File: config.mk
export PLATFORM = ihp-sg13g2
export DESIGN_NAME = alu_op_sequencer
export DESIGN_NICKNAME = d
export VERILOG_FILES = /design/src/rtl/alu_op_sequencer.sv
export SDC_FILE = /design/constraint.sdc
export NUM_CORES = 1
export LEC_CHECK = 0
export BUFFER_PORTS_ARGS = -buffer_cell sg13g2_buf_2
export CAP_MARGIN = 20
export CORE_AREA = 20 20 83 86
export CTS_CLUSTER_DIAMETER = 40
export CTS_CLUSTER_SIZE = 5
export DETAILED_ROUTE_END_ITERATION = 7
export DIE_AREA = 0 0 103 106
export GPL_TIMING_DRIVEN = 0
export HOLD_SLACK_MARGIN = 0.12
export MAX_ROUTING_LAYER = Metal4
export PLACE_DENSITY = 0.61
export SLEW_MARGIN = 20
export SYNTH_ARGS = -nofsm -noshare
export SYNTH_HDL_FRONTEND = slang
export SYNTH_SLANG_ARGS = --single-unit
File: constraint.sdc
create_clock -name clk -period 1.3 [get_ports clk]
set_input_delay 0 -clock clk [delete_from_list [all_inputs] [get_ports clk]]
set_output_delay 0 -clock clk [all_outputs]
set_load 0.1 [all_outputs]
File: src/rtl/alu_op_sequencer.sv
// Fetch/decode/execute control sequencer driving a single-bus ALU datapath.
// Define STEP_MODE_EN to gate every T0..T5 transition on the step input.
module alu_op_sequencer #(
  parameter int unsigned DATA_W   = 32,
  parameter int unsigned REG_AW   = 4,
  parameter int unsigned ALU_OP_W = 4
) (
  input  logic                clk,
  input  logic                clr,
  input  logic                start,
  input  logic [DATA_W-1:0]   ir,
  input  logic                mem_ready,
  input  logic                step,
  output logic [4:0]          bus_sel,
  output logic [4:0]          load_sel,
  output logic                mem_read,
  output logic                pc_inc,
  output logic [ALU_OP_W-1:0] alu_op,
  output logic                busy,
  output logic                done,
  output logic                illegal
);

  typedef enum logic [2:0] {
    StIdle, StT0, StT1, StT2, StT3, StT4, StT5, StTrap
  } state_e;

  state_e state_q, state_d;

  logic [4:0]          opcode;
  logic [REG_AW-1:0]   ra, rb, rc;
  logic                op_legal, op_imm;
  logic [ALU_OP_W-1:0] op_func;
  logic                adv;
  logic                unused_bits;

  assign opcode = ir[DATA_W-1 -: 5];
  assign ra     = ir[DATA_W-6 -: REG_AW];
  assign rb     = ir[DATA_W-6-REG_AW -: REG_AW];
  assign rc     = ir[DATA_W-6-2*REG_AW -: REG_AW];

  // Low ir bits below rc carry no control information.
  assign unused_bits = ^{ir, step};

`ifdef STEP_MODE_EN
  assign adv = step;
`else
  assign adv = 1'b1;
`endif

  always_comb begin
    op_legal = 1'b1;
    op_imm   = 1'b0;
    op_func  = '0;
    case (opcode)
      5'b00011: op_func = ALU_OP_W'(1);
      5'b00100: op_func = ALU_OP_W'(2);
      5'b00101: op_func = ALU_OP_W'(3);
      5'b00110: op_func = ALU_OP_W'(4);
      5'b01100: begin
        op_func = ALU_OP_W'(1);
        op_imm  = 1'b1;
      end
      default:  op_legal = 1'b0;
    endcase
  end

  always_comb begin
    state_d = state_q;
    case (state_q)
      StIdle:  if (start) state_d = StT0;
      StT0:    if (adv) state_d = StT1;
      StT1:    if (adv && mem_ready) state_d = StT2;
      StT2:    if (adv) state_d = StT3;
      StT3:    if (adv) state_d = op_legal ? StT4 : StTrap;
      StT4:    if (adv) state_d = StT5;
      StT5:    if (adv) state_d = start ? StT0 : StIdle;
      StTrap:  state_d = StTrap;
      default: state_d = StIdle;
    endcase
  end

  always_ff @(posedge clk) begin
    if (clr) begin
      state_q <= StIdle;
    end else begin
      state_q <= state_d;
    end
  end

  always_comb begin
    bus_sel  = 5'd0;
    load_sel = 5'd31;
    mem_read = 1'b0;
    pc_inc   = 1'b0;
    alu_op   = '0;
    done     = 1'b0;
    illegal  = 1'b0;
    busy     = (state_q != StIdle);
    case (state_q)
      StT0: begin
        bus_sel  = 5'd20;
        load_sel = 5'd25;
        pc_inc   = 1'b1;
      end
      StT1: begin
        load_sel = 5'd21;
        mem_read = 1'b1;
      end
      StT2: begin
        bus_sel  = 5'd21;
        load_sel = 5'd23;
      end
      StT3: begin
        if (op_legal) begin
          bus_sel  = 5'(rb);
          load_sel = 5'd27;
        end
      end
      StT4: begin
        bus_sel  = op_imm ? 5'd22 : 5'(rc);
        load_sel = 5'd24;
        alu_op   = op_func;
      end
      StT5: begin
        bus_sel  = 5'd19;
        load_sel = 5'(ra);
        done     = 1'b1;
      end
      StTrap:  illegal = 1'b1;
      default: ;
    endcase
  end

endmodule
File: ihp-sg13g2_excerpts/config.mk
# Excerpt of ihp-sg13g2/config.mk
# The design's config.mk overrides what is set with ?=.
export DONT_USE_CELLS += \
sg13g2_lgcp_1 \
sg13g2_sighold \
sg13g2_slgcp_1 \
sg13g2_dfrbp_2
export IO_PLACER_V ?= Metal2
export IO_PLACER_H ?= Metal3
export MIN_ROUTING_LAYER    ?= Metal2
export MAX_ROUTING_LAYER    ?= Metal5
File: ihp-sg13g2_excerpts/tech.lef
# Excerpt of ihp-sg13g2/lef/sg13g2_tech.lef
LAYER Metal1
  TYPE ROUTING ;
  DIRECTION HORIZONTAL ;
  PITCH 0.42 ;
  WIDTH 0.16 ;
END Metal1
LAYER Metal2
  TYPE ROUTING ;
  DIRECTION VERTICAL ;
  PITCH 0.48 ;
  WIDTH 0.20 ;
END Metal2
LAYER Metal3
  TYPE ROUTING ;
  DIRECTION HORIZONTAL ;
  PITCH 0.42 ;
  WIDTH 0.20 ;
END Metal3
LAYER Metal4
  TYPE ROUTING ;
  DIRECTION VERTICAL ;
  PITCH 0.48 ;
  WIDTH 0.20 ;
END Metal4
LAYER Metal5
  TYPE ROUTING ;
  DIRECTION HORIZONTAL ;
  PITCH 0.42 ;
  WIDTH 0.20 ;
END Metal5
# Excerpt of ihp-sg13g2/lef/sg13g2_stdcell.lef
SITE CoreSite
  CLASS CORE ;
  SIZE 0.48 BY 3.78 ;
END CoreSite
File: ihp-sg13g2_excerpts/setRC.tcl
# Excerpt of ihp-sg13g2/setRC.tcl
# kohm/um and pF/um, for estimates until the routed wires are extracted.
set_layer_rc -layer Metal2 -resistance 2.53519E-03 -capacitance 1.69121E-04
set_layer_rc -layer Metal3 -resistance 1.54329E-03 -capacitance 1.82832E-04
set_layer_rc -layer Metal4 -resistance 6.31424E-04 -capacitance 1.66454E-04
set_layer_rc -layer Metal5 -resistance 6.84051E-04 -capacitance 8.57431E-05
set_wire_rc -signal -resistance 2.07259E-03 -capacitance 1.73072E-04
set_wire_rc -clock -resistance 2.48603E-03 -capacitance 1.44812E-04
File: ihp-sg13g2_excerpts/cells.lib
/* Excerpt of the cell library that the flow read, with its values unchanged. It holds, for a
   selection of cell families, the type with the most instances after synthesis of the first run. It
   also covers part of the worst setup path after layout of the first run. Delay tables are given
   for some arcs of that path, cut to the rows and columns near its slews and loads. The other
   tables are samples, cut to their first index points. Everything else is left out. */
/* ihp-sg13g2/lib/sg13g2_stdcell_typ_1p20V_25C.lib */
library (sg13g2_stdcell_typ_1p20V_25C) {
  delay_model : table_lookup;
  capacitive_load_unit (1,pf);
  leakage_power_unit : "1pW";
  time_unit : "1ns";
  voltage_unit : "1V";
  nom_temperature : 25;
  nom_voltage : 1.2;
  operating_conditions (sg13g2_stdcell_typ_1p20V_25C) {
    process : 1;
    temperature : 25;
    voltage : 1.2;
  }
  power_lut_template (POWER_7x7ds1) {
    variable_1 : input_transition_time;
    variable_2 : total_output_net_capacitance;
  }
  lu_table_template (TIMING_DELAY_7x7ds1) {
    variable_1 : input_net_transition;
    variable_2 : total_output_net_capacitance;
  }
  cell (sg13g2_buf_1) {
    area : 7.2576;
    pin (X) {
      direction : "output";
      function : "A";
      max_capacitance : 0.3;
      timing () {
        related_pin : "A";
        timing_sense : positive_unate;
        timing_type : combinational;
        cell_fall (TIMING_DELAY_7x7ds1) {
          index_1 ("0.0186, 0.0966");
          index_2 ("0.001, 0.0234, 0.039");
          values ( \
            "0.0526983, 0.107891, 0.142774", \
            "0.0854813, 0.142136, 0.177085" \
          );
        }
      }
    }
    pin (A) {
      direction : "input";
      capacitance : 0.00226339;
    }
  }
  cell (sg13g2_buf_4) {
    area : 14.5152;
    pin (X) {
      direction : "output";
      function : "A";
      max_capacitance : 1.2;
      timing () {
        related_pin : "A";
        timing_sense : positive_unate;
        timing_type : combinational;
        cell_fall (TIMING_DELAY_7x7ds1) {
          index_1 ("0.0186, 0.0966, 0.174");
          index_2 ("0.001, 0.0936");
          values ( \
            "0.0624446, 0.126646", \
            "0.0998451, 0.165055", \
            "0.124525, 0.191821" \
          );
        }
      }
    }
    pin (A) {
      direction : "input";
      capacitance : 0.00370215;
    }
  }
  cell (sg13g2_dfrbpq_1) {
    area : 48.9888;
    pin (Q) {
      direction : "output";
      function : "IQ";
      max_capacitance : 0.3;
      timing () {
        related_pin : "CLK";
        timing_sense : non_unate;
        timing_type : rising_edge;
        cell_fall (TIMING_DELAY_7x7ds1) {
          index_1 ("0.0186, 0.0966, 0.174");
          index_2 ("0.001, 0.0234");
          values ( \
            "0.154285, 0.209118", \
            "0.191894, 0.246853", \
            "0.217177, 0.272107" \
          );
        }
      }
    }
    pin (CLK) {
      direction : "input";
      capacitance : 0.00276968;
    }
    pin (D) {
      direction : "input";
      capacitance : 0.00141962;
    }
    pin (RESET_B) {
      direction : "input";
      capacitance : 0.00508666;
    }
    ff (IQ,IQN) {
      clear : "RESET_B'";
      clocked_on : "CLK";
      next_state : "D";
    }
  }
  cell (sg13g2_nand2_1) {
    area : 7.2576;
    cell_leakage_power : 81.2456;
    pin (Y) {
      direction : "output";
      function : "!(A*B)";
      max_capacitance : 0.3;
      timing () {
        related_pin : "B";
        timing_sense : negative_unate;
        timing_type : combinational;
        cell_fall (TIMING_DELAY_7x7ds1) {
          index_1 ("0.0186, 0.0966, 0.174");
          index_2 ("0.001, 0.0234, 0.039");
          values ( \
            "0.0350609, 0.128175, 0.191859", \
            "0.0596944, 0.16506, 0.229528", \
            "0.0739712, 0.196359, 0.264002" \
          );
        }
      }
    }
    pin (A) {
      direction : "input";
      capacitance : 0.00288593;
    }
    pin (B) {
      direction : "input";
      capacitance : 0.00297812;
    }
  }
  cell (sg13g2_nor2_1) {
    area : 7.2576;
    cell_leakage_power : 82.9235;
    pin (Y) {
      direction : "output";
      function : "!(A+B)";
      max_capacitance : 0.3;
      internal_power () {
        related_pin : "B";
        rise_power (POWER_7x7ds1) {
          index_1 ("0.0186, 0.0966, 0.174");
          index_2 ("0.001, 0.0234");
          values ( \
            "0.00214703, 0.00254861", \
            "0.00206685, 0.00230515", \
            "0.00221496, 0.00228389" \
          );
        }
      }
    }
    pin (A) {
      direction : "input";
      capacitance : 0.00304068;
    }
    pin (B) {
      direction : "input";
      capacitance : 0.00291906;
    }
  }
  cell (sg13g2_nor2b_1) {
    area : 9.072;
    pin (Y) {
      direction : "output";
      function : "!(A+!B_N)";
      max_capacitance : 0.3;
      timing () {
        related_pin : "A";
        timing_sense : negative_unate;
        timing_type : combinational;
        cell_rise (TIMING_DELAY_7x7ds1) {
          index_1 ("0.0186, 0.0966");
          index_2 ("0.001, 0.0234");
          values ( \
            "0.035322, 0.168088", \
            "0.0582541, 0.20336" \
          );
        }
      }
    }
    pin (A) {
      direction : "input";
      capacitance : 0.00292348;
    }
    pin (B_N) {
      direction : "input";
      capacitance : 0.00226593;
    }
  }
  cell (sg13g2_o21ai_1) {
    area : 9.072;
    cell_leakage_power : 126.64;
    pin (Y) {
      direction : "output";
      function : "!((A1+A2)*B1)";
      max_capacitance : 0.3;
      timing () {
        related_pin : "A2";
        timing_sense : negative_unate;
        timing_type : combinational;
        cell_rise (TIMING_DELAY_7x7ds1) {
          index_1 ("0.0186, 0.0966");
          index_2 ("0.001, 0.0234, 0.039");
          values ( \
            "0.0584838, 0.216364, 0.323736", \
            "0.0878974, 0.251992, 0.359716" \
          );
        }
      }
      internal_power () {
        related_pin : "B1";
        rise_power (POWER_7x7ds1) {
          index_1 ("0.0186, 0.0966, 0.174");
          index_2 ("0.001, 0.0234");
          values ( \
            "0.00172614, 0.00224959", \
            "0.00156982, 0.00200902", \
            "0.00172095, 0.00186158" \
          );
        }
      }
    }
    pin (A1) {
      direction : "input";
      capacitance : 0.00337155;
    }
    pin (A2) {
      direction : "input";
      capacitance : 0.0033406;
    }
    pin (B1) {
      direction : "input";
      capacitance : 0.00320963;
    }
  }
}
* The excerpt's cells in the synthesized netlist of the first run *
instances and area
  cell              count  area (µm²)
  o21ai_1           12     108.9
  nor2_1            10     72.6
  nand2_1           9      65.3
  nor2b_1           4      36.3
  dfrbpq_1          3      147.0
  buf_4             2      29.0
  buf_1             1      7.3
  other types (23)  45     453.6
  all cells         86     919.9

* Slew, load and delay along the final worst setup path of the first run *
Extracted parasitics: loads include the wires, and delays are computed at the effective capacitance, not at the whole load.

start of the path
  path type = register -> output
  launch clock arrival = 0.1319 ns

arcs
  cell      arc     edge in and out  wire delay to the input (ns)  input transition (ns)  fanout  output load (pF)  cell delay (ns)  output arrival (ns)
  dfrbpq_1  CLK->Q  rise->fall       0.0000                        0.0268                 3       0.0120            0.1850           0.3168
  buf_4     A->X    fall->fall       0.0002                        0.0451                 3       0.0140            0.0842           0.4012
  buf_1     A->X    fall->fall       0.0001                        0.0262                 8       0.0371            0.1414           0.5428
  nand2b_1  A_N->Y  fall->fall       0.0004                        0.1198                 2       0.0072            0.1277           0.6708
  nor2b_1   A->Y    fall->rise       0.0000                        0.0566                 3       0.0143            0.1286           0.7994
  nand2_1   B->Y    rise->fall       0.0002                        0.1355                 1       0.0044            0.0839           0.8836
  o21ai_1   A2->Y   fall->rise       0.0000                        0.0489                 1       0.0049            0.0977           0.9812
  buf_2     A->X    rise->rise       0.0001                        0.0870                 1       0.1029            0.2375           1.2188

end of the path
  data arrival time = 1.2202 ns
  required time = 1.3000 ns
  slack = 0.0798 ns

==> results.ini, run 1 <==
[final_layout]
diodes=0
final_cells=135
final_common_cell=buf_2
multiInputGateArea_um2=682
area_growth_syn_to_layout_pct=55.2
largest_reg_flops=3
reg_top3=state_q: 3 flops
seq_area_um2=149
drive_gt1_share_pct=41.5
nNetsFinal=173
largest_register=state_q
fill_cells=267
layout_common_cells=buf_2, o21ai_1, nor2_1

[drt]
drt_iter0_markers=56
ant_nets=0
drc_errors=0
via_count=719
drt_first_pass_iters=2
wl_metal3_mm=1.50
wl_metal2_mm=1.62
wl_mm=3.13
drt-vias-per-instance=5.33
wl_per_cell_um=23.2
dr_wl_metal4_um=13

[global_route]
grt_pass1_wl_mm=4.90
track_usage_pct=5.75
grt_start_max_net_pins=9
grt_pass1_vias=751
antenna_found_initial=0
gr-total-overflow=0

[clocking]
htree_num_levels=1
cts.sinks=3
cts_setup_buffers=0
root_buffer=buf_2
clock_latency_ns=0.13
clk_path_buf_depth=2
numCtsBuffers=3
cts_tree=built
path_clk_slew_ns=0.03

[sta]
finalCritPeriodShare_pct=93.9
max_freq_mhz=820
relSlewSlack_pct=91.3
final.setup_skew_ns=0.00200
worst_pin_slew_ns=0.219
report.final.slew_viol_count=0
drv_fanout=0
setup_viol=0
setup_tns_ns=0
hold_viol=0
post-route-min-period_ns=1.22
rsz0062_at_grt=true

[yosys]
synth_cell_types=30
synth_area_per_cell_um2=10.7
synth-seq-cells=3
synthesis.area_um2=920
ys_seq_area_share_pct=16.0
synth_warnings=1
synth_ff_type=dfrbpq_1
synth_cells=86

[placement]
port_buffers=38
post-dp-hpwl_mm=2.69
routabilityCongestion=0.691
place_inst=129

[critical_path]
r2r_slack_ns=0.35
worstPathArrival_ns=1.22
r2r_start=state_q[0]
reg2reg_depth=6
crit_path_max_fanout=8
reg2reg_to=state_q[1]
crit_required_ns=1.30
start_kind=flop
critical_path_class=flop to output port
endpoint_kind=output port

[power]
powerDensity_nw_per_um2=398
clkPwrFrac_pct=13.3
swShare_pct=50.0
internal_power_mw=0.284
share_comb_of_total_power_pct=61.0
p_sw_mw=0.284
ir_drop_uv=3570
power_frac_seq_pct=25.7
power_mw=0.568
p_leak_nw=152

[hold_path]
whs_path_depth=3
hold_class=input port to flop
min_to=state_q[1]
holdCritStartpoint=ir[31]

[floorplan]
core_um2=3770
die_w_um=103
dieHeight_um=106
io_pins=56
tap_cells=0
start_util_pct=24.4
rows=16
die-area_um2=10900

[flow_run]
max_cap_viol_count=0

[run_status]
status=finished, final reports clean

[what timing repair did]
action	4_1_cts	5_1_grt
hold endpoints to repair	3	0
hold buffers	2	0
gates resized for setup	0	6
setup endpoints to repair	0	6
[critical path, stage by stage (launching register included)]
cell and delay (ns):
dfrbpq_1 0.18, buf_4 0.08, buf_1 0.14, nand2b_1 0.13, nor2b_1 0.13, nand2_1 0.08
o21ai_1 0.10, buf_2 0.24
[metal layers]
layer / vias to the layer above / part of all wire (%) / GRT usage [%]
Metal3: 6 / 48 / 6.32
Metal1: 388 / - / -
Metal5: - / 0 / -
Metal2: 325 / 52 / 10.7
Metal4: 0 / 0.41 / 0
[how the worst max path moves through the flow]
stage / startpoint / end / slack, ns / cells after the start
final: state_q[0] / bus_sel[2] / 0.08 / 7
after global routing: state_q[0] / bus_sel[2] / -0.002 / 7
after CTS: state_q[1] / bus_sel[2] / 0.03 / 6
after detailed placement: state_q[1] / bus_sel[2] / 0.18 / 6
after global placement: state_q[1] / bus_sel[2] / 0.32 / 5
after floorplan: state_q[2] / alu_op[1] / -0.41 / 4
[layout make-up]
| type | instances | area share, % |
|---|---|---|
| Multi-Input combinational cell | 69 | 47.8 |
| Sequential cell | 3 | 10.4 |
| Clock buffer | 3 | 1.91 |
| Clock inverter | 1 | 0.381 |
| Buffer | 5 | 4.83 |
| Tie cell | 4 | 2.03 |
| Inverter | 7 | 3.18 |
| Timing Repair Buffer | 43 | 29.5 |
[cell families after synthesis]
group | count (synthesis) | share of synthesized area [%]
AND/OR/NAND/NOR | 44 | 43.8
AO/OA/AOI/OAI | 24 | 26.8
buffers and inverters | 12 | 10.3
flip-flops | 3 | 16.0
other | 2 | 1.58
XOR/XNOR | 1 | 1.58
[power by group through the flow]
stage	combinational (mW)	clock, mW	sequential (mW)
after global placement	0.335	0	0.146
after floorplan	0.258	0	0.145
final	0.347	0.0756	0.146
after global routing	0.367	0.0866	0.147
after CTS	0.346	0.0781	0.145
after detailed placement	0.341	0	0.147
[per-stage QoR]
stage                     hold slack, ns  setup WS, ns  instance area, um^2  util, %
after floorplan                   0.0527        -0.405                  960        -
after detailed placement           0.135         0.183                 1330     35.1
after global placement             0.131         0.318                 1300     34.6
after global routing               0.132      -0.00150                 1430     37.8
final                              0.124        0.0798                 1430     37.8
after CTS                          0.123        0.0259                 1390     36.9
[synth_stat cells, drive strengths merged, types with 2 or more instances]
master,n,area share (%)
nor3,3,3.7
nor2b,5,5.3
a21oi,7,7.5
nand2,9,7.1
buf,5,5.9
a21o,2,2.8
a221oi,3,4.7
o21ai,12,12
nor4,3,3.6
nor2,10,7.9
nand2b,6,6.5
inv,7,4.3
dfrbpq,3,16
and2,2,2.0
(Power assumes the default switching activity.)
==> run 2: changes to the inputs <==
--- a/config.mk
+++ b/config.mk
@@ -5,6 +5,7 @@
 export SDC_FILE = /design/constraint.sdc
 export NUM_CORES = 1
 export LEC_CHECK = 0
+export ABC_AREA = 1
 export BUFFER_PORTS_ARGS = -buffer_cell sg13g2_buf_2
 export CAP_MARGIN = 20
 export CORE_AREA = 20 20 83 86
@@ -15,7 +16,7 @@
 export GPL_TIMING_DRIVEN = 0
 export HOLD_SLACK_MARGIN = 0.12
 export MAX_ROUTING_LAYER = Metal4
-export PLACE_DENSITY = 0.61
+export PLACE_DENSITY = 0.58
 export SLEW_MARGIN = 20
 export SYNTH_ARGS = -nofsm -noshare
 export SYNTH_HDL_FRONTEND = slang
==> constraint.sdc (replaced) <==
create_clock -name clk -period 1.5 [get_ports clk]
set_input_delay 0 -clock clk [delete_from_list [all_inputs] [get_ports clk]]
set_output_delay 0 -clock clk [all_outputs]
set_load 0.1 [all_outputs]
==> results.ini, run 2 <==
[final_layout]
largest_reg_flops=3
diodes=0
largest_register=state_q
reg_top3=state_q: 3 flops
nNetsFinal=166
final_common_cell=buf_2
area_growth_syn_to_layout_pct=55.5
fill_cells=276
drive_gt1_share_pct=43.8
utilization_pct=33.3
layout_common_cells=buf_2, nand2_1, a21oi_1

[clocking]
htree_num_levels=1
cts.sinks=3
cts_tree=built
path_clk_slew_ns=0.03
clk_path_buf_depth=2
numCtsBuffers=3
cts-resized-gates=0
clock_latency_ns=0.13
root_buffer=buf_2

[critical_path]
reg2reg_to=state_q[0]
critical_path.cell_chain=nand2_2, nor2_1, nand2b_1, o21ai_1, nor4_1, dlygate4sd3_1
critPathLaunch=state_q[1]
endpoint=state_q[0]
r2r_start=state_q[1]
crit_path_max_fanout=7
start_kind=flop
reg2reg_depth=6
worst_path_largest_cell_delay_ns=0.37
crit_path_top_delay_cell=dlygate4sd3_1
r2r_slack_ns=0.30
worstPathArrival_ns=1.22
crit_required_ns=1.52
endpoint_kind=flop
critical_path_class=flop to flop

[yosys]
yosysMostFrequentCell=nand2_1
yosysTopAreaCell=dfrbpq_1
synth_common_cells=nand2_1, a21oi_1, nor2_1
ys_seq_area_share_pct=18.2
synth.top_cells.by_area=dfrbpq_1, nand2_1, a21oi_1
synth_ff_type=dfrbpq_1
synth_top_area_share_pct=18.2
synth-seq-cells=3
synthesis.area_um2=807
synth_warnings=1
synth_cell_types=22
synth_cells=81
synth_area_per_cell_um2=9.97

[power]
p_leak_nw=161
ir_drop_uv=5740
powerDensity_nw_per_um2=754
power_mw=0.947

[hold_path]
hold_class=input port to output port

[drt]
wl_per_cell_um=21.6
via_count=646
ant_nets=0
drt_iter0_markers=32
drc_errors=0
drt-vias-per-instance=5.05
wl_mm=2.76
drt_first_pass_iters=4

[global_route]
antenna_found_initial=0
gr-total-overflow=0
grt_start_max_net_pins=8
grt_pass1_vias=680
grt_pass1_wl_mm=4.39
track_usage_pct=5.18

[floorplan]
die-area_um2=10900
io_pins=56
tap_cells=0
die_w_um=103
rows=16
start_util_pct=21.4
core_um2=3770
dieHeight_um=106

[sta]
setup_tns_ns=0
report.final.slew_viol_count=0
finalCritPeriodShare_pct=79.9
layout_setup_ws_ns=0.302
hold_viol=0
setup_viol=0
drv_fanout=0
max_freq_mhz=835
post-route-min-period_ns=1.20
rsz0062_at_grt=false
hold_ws_ns=0.292
relSlewSlack_pct=91.2
final.setup_skew_ns=0.00247
worst_pin_slew_ns=0.220

[flow_run]
max_cap_viol_count=0

[placement]
dp_slack_ns=0.509
port_buffers=38
post-dp-hpwl_mm=2.45
routabilityCongestion=0.730

[run_status]
status=finished, final reports clean

## run 2: changes by cell type after synthesis, sizes merged, moves of 2 or more
cell / change
nand3: +7
a21o: -2
o21ai: -11
a221oi: -3
nand2b: -5
inv: +4
nor2b: -2
nor2: +4
buf: -4
a21oi: +3
nor4: -2
nand2: +10
## run 2: how the worst min path moves through the flow
stage,startpoint,end,depth (start not counted)
after global routing,ir[30],alu_op[1],3
after detailed placement,clr,state_q[1],2
after floorplan,clr,state_q[1],1
after CTS,ir[30],alu_op[1],3
final,ir[30],alu_op[1],3
after global placement,clr,state_q[1],2
## run 2: layer usage
metal	part of all wire [%]	vias to the layer above	wire (um)	GRT usage (%)
Metal5	0	-	0	-
Metal4	0.69	0	19	0
Metal3	43	6	1200	5.66
Metal2	56	289	1540	9.70
Metal1	-	351	-	-
## run 2: cell families (layout without fill, tap and decap cells)
family	Yosys count	count (layout)	synth area share (%)
buf+inv	12	57	11.0
simple gates	52	52	55.3
flops	3	3	18.2
other cells	2	4	1.80
compound gates	12	12	13.7
## run 2: layout make-up
cell class / count / area (um^2) / share of cell area (%)
tie: 4 / 29.0 / 2.31
timing repair buffer: 41 / 394 / 31.4
inverter: 11 / 85.3 / 6.79
buffer: 1 / 7.26 / 0.578
clock inverter: 1 / 5.44 / 0.434
clock buffer: 3 / 27.2 / 2.17
sequential: 3 / 147 / 11.7
multi-input combinational: 64 / 561 / 44.7
## run 2: worst max-delay path: cells and delay by family, from the launching register on
family | cells | cell delay (ns)
buf+inv | 1 | 0.37
flops | 1 | 0.28
compound gates | 1 | 0.05
simple gates | 4 | 0.37
## run 2: timing repair
action	CTS	global route
hold buffers	3	0
endpoints found under the hold margin	3	0
setup buffers	0	0
## run 2: where the power goes
group | internal (mW) | switching [mW]
Combinational | 0.149 | 0.559
Clock | 0.0409 | 0.0240
Sequential | 0.143 | 0.0307
## run 2: stage by stage
stage	std cells	cell area, um^2
finish	128	1260
global route	128	1260
CTS	128	1260
detailed placement	121	1170
global placement	121	1170
floorplan	83	829
==> run 3: changes to the inputs <==
--- a/config.mk
+++ b/config.mk
@@ -5,7 +5,7 @@
 export SDC_FILE = /design/constraint.sdc
 export NUM_CORES = 1
 export LEC_CHECK = 0
-export ABC_AREA = 1
+export ABC_AREA = 0
 export BUFFER_PORTS_ARGS = -buffer_cell sg13g2_buf_2
 export CAP_MARGIN = 20
 export CORE_AREA = 20 20 83 86
@@ -16,7 +16,7 @@
 export GPL_TIMING_DRIVEN = 0
 export HOLD_SLACK_MARGIN = 0.12
 export MAX_ROUTING_LAYER = Metal4
-export PLACE_DENSITY = 0.58
+export PLACE_DENSITY = 0.63
 export SLEW_MARGIN = 20
 export SYNTH_ARGS = -nofsm -noshare
 export SYNTH_HDL_FRONTEND = slang
==> constraint.sdc (replaced) <==
create_clock -name clk -period 1 [get_ports clk]
set_input_delay 0 -clock clk [delete_from_list [all_inputs] [get_ports clk]]
set_output_delay 0 -clock clk [all_outputs]
set_load 0.1 [all_outputs]
==> results.ini, run 3 (synthesized netlist as in run 1, its figures left out) <==
[run_status]
status=finished, violations left
violations=negative setup slack

[power]
p_leak_nw=136
powerDensity_nw_per_um2=471
ir_drop_uv=8210

[drt]
drt_iter0_markers=61
via_count=769
wl_per_cell_um=23.0
drt-vias-per-instance=5.09
wl_mm=3.47
drc_errors=0
ant_nets=0
drt_first_pass_iters=4

[final_layout]
largest_reg_flops=3
layout_common_cells=buf_2, buf_1, buf_8
largest_register=state_q
drive_gt1_share_pct=51.0
diodes=0
area_growth_syn_to_layout_pct=101
nNetsFinal=189
final_common_cell=buf_2
fill_cells=241
reg_top3=state_q: 3 flops

[clocking]
cts.sinks=3
root_buffer=buf_2
path_clk_slew_ns=0.03
htree_num_levels=1
clock_latency_ns=0.13
cts_tree=built
clk_path_buf_depth=2
numCtsBuffers=3

[sta]
hold_viol=0
layout_setup_ws_ns=-0.00749
drv_fanout=0
post-route-min-period_ns=1.01
max_freq_mhz=993
relSlewSlack_pct=91.3
rsz0062_at_grt=true
final.setup_skew_ns=0.00164
setup_tns_ns=-0.00749
finalCritPeriodShare_pct=101
hold_ws_ns=0.134
worst_pin_slew_ns=0.219
setup_viol=1
report.final.slew_viol_count=0

[placement]
port_buffers=38
post-dp-hpwl_mm=2.67
routabilityCongestion=0.643
dp_slack_ns=-0.136

[floorplan]
die-area_um2=10900
dieHeight_um=106
io_pins=56
die_w_um=103
tap_cells=0
rows=16
start_util_pct=24.4
core_um2=3770

[critical_path]
path_buf_inv=2
endpoint=load_sel[2]
worst_path_largest_cell_delay_ns=0.21
cp.depth=6
crit_path_max_fanout=5
endpoint_kind=output port
reg2reg_depth=6
crit_required_ns=1.00
start_kind=flop
r2r_start=state_q[1]
critical_path_class=flop to output port
path_delay_family=compound AO/OA/AOI/OAI gates
worstPathArrival_ns=1.01
r2r_slack_ns=0.06
crit_path_top_delay_cell=dfrbpq_2
critPathLaunch=state_q[1]
reg2reg_to=state_q[1]
critical_path.cell_chain=buf_1, nand2b_1, nor2_2, a21o_1, a221oi_1, buf_8

[global_route]
grt_start_max_net_pins=9
grt_pass1_wl_mm=5.16
grt_pass1_vias=844
gr-total-overflow=0
track_usage_pct=5.98
antenna_found_initial=0

[flow_run]
max_cap_viol_count=0

[hold_path]
hold_class=input port to flop

-- run 3: changes by cell type in the layout (fill, tap and decap cells not counted), moves of 4 or more --
| cell | before | now |
|---|---|---|
| nand3_1 | 8 | 1 |
| buf_1 | 1 | 15 |
| buf_8 | 0 | 13 |
| nor2_1 | 9 | 5 |
| o21ai_1 | 1 | 12 |
| nand2_1 | 16 | 4 |
| a21oi_1 | 10 | 5 |
| buf_4 | 0 | 5 |
| buf_2 | 41 | 30 |
-- run 3: final cells by class --
| type | count | area, um^2 | area share [%] |
|---|---|---|---|
| Clock buffer | 3 | 27.2 | 1.47 |
| Multi-Input combinational cell | 69 | 758 | 41.1 |
| Tie cell | 4 | 29.0 | 1.57 |
| Buffer | 5 | 102 | 5.51 |
| Timing Repair Buffer | 59 | 726 | 39.3 |
| Sequential cell | 3 | 152 | 8.26 |
| Inverter | 7 | 45.4 | 2.46 |
| Clock inverter | 1 | 5.44 | 0.295 |
-- run 3: report_power, final --
part	internal, mW	switching, mW
sequential	0.183	0.0107
clock	0.0613	0.0343
combinational	0.222	0.359
total	0.466	0.404
-- run 3: worst min path at each step --
stage	from	to	slack (ns)	cells past startpoint
6_report	mem_ready	state_q[0]	0.13	4
5_1_grt	mem_ready	state_q[0]	0.15	4
4_1_cts	mem_ready	state_q[0]	0.13	4
3_5_place_dp	clr	state_q[2]	0.13	2
3_3_place_gp	clr	state_q[2]	0.13	2
2_1_floorplan	clr	state_q[2]	0.05	1
-- run 3: worst min-delay path, stage by stage --
cell	delay, ns
buf_2	0.05
nand2b_1	0.07
o21ai_1	0.04
a21oi_1	0.06
-- run 3: stage by stage --
step / power [mW] / cells / area [um^2] / util, %
after floorplan: 0.533 / 88 / 1020 / -
after global placement: 0.635 / 126 / 1360 / 36.2
after detailed placement: 0.645 / 129 / 1390 / 36.7
after CTS: 0.836 / 146 / 1760 / 46.5
after global routing: 0.909 / 151 / 1850 / 48.9
final: 0.870 / 151 / 1850 / 48.9
-- run 3: routing by layer --
layer	GRT usage (%)	routed length (um)
Metal5	-	0
Metal4	0	103
Metal3	6.29	1370
Metal2	11.5	1990
-- run 3: what timing repair did --
action                                 CTS  global route
resized for setup                       32            15
setup endpoints to repair               13            10
endpoints found under the hold margin    3             0
pin swaps                                9             8
setup buffers                           10             7
hold buffers                             3             0
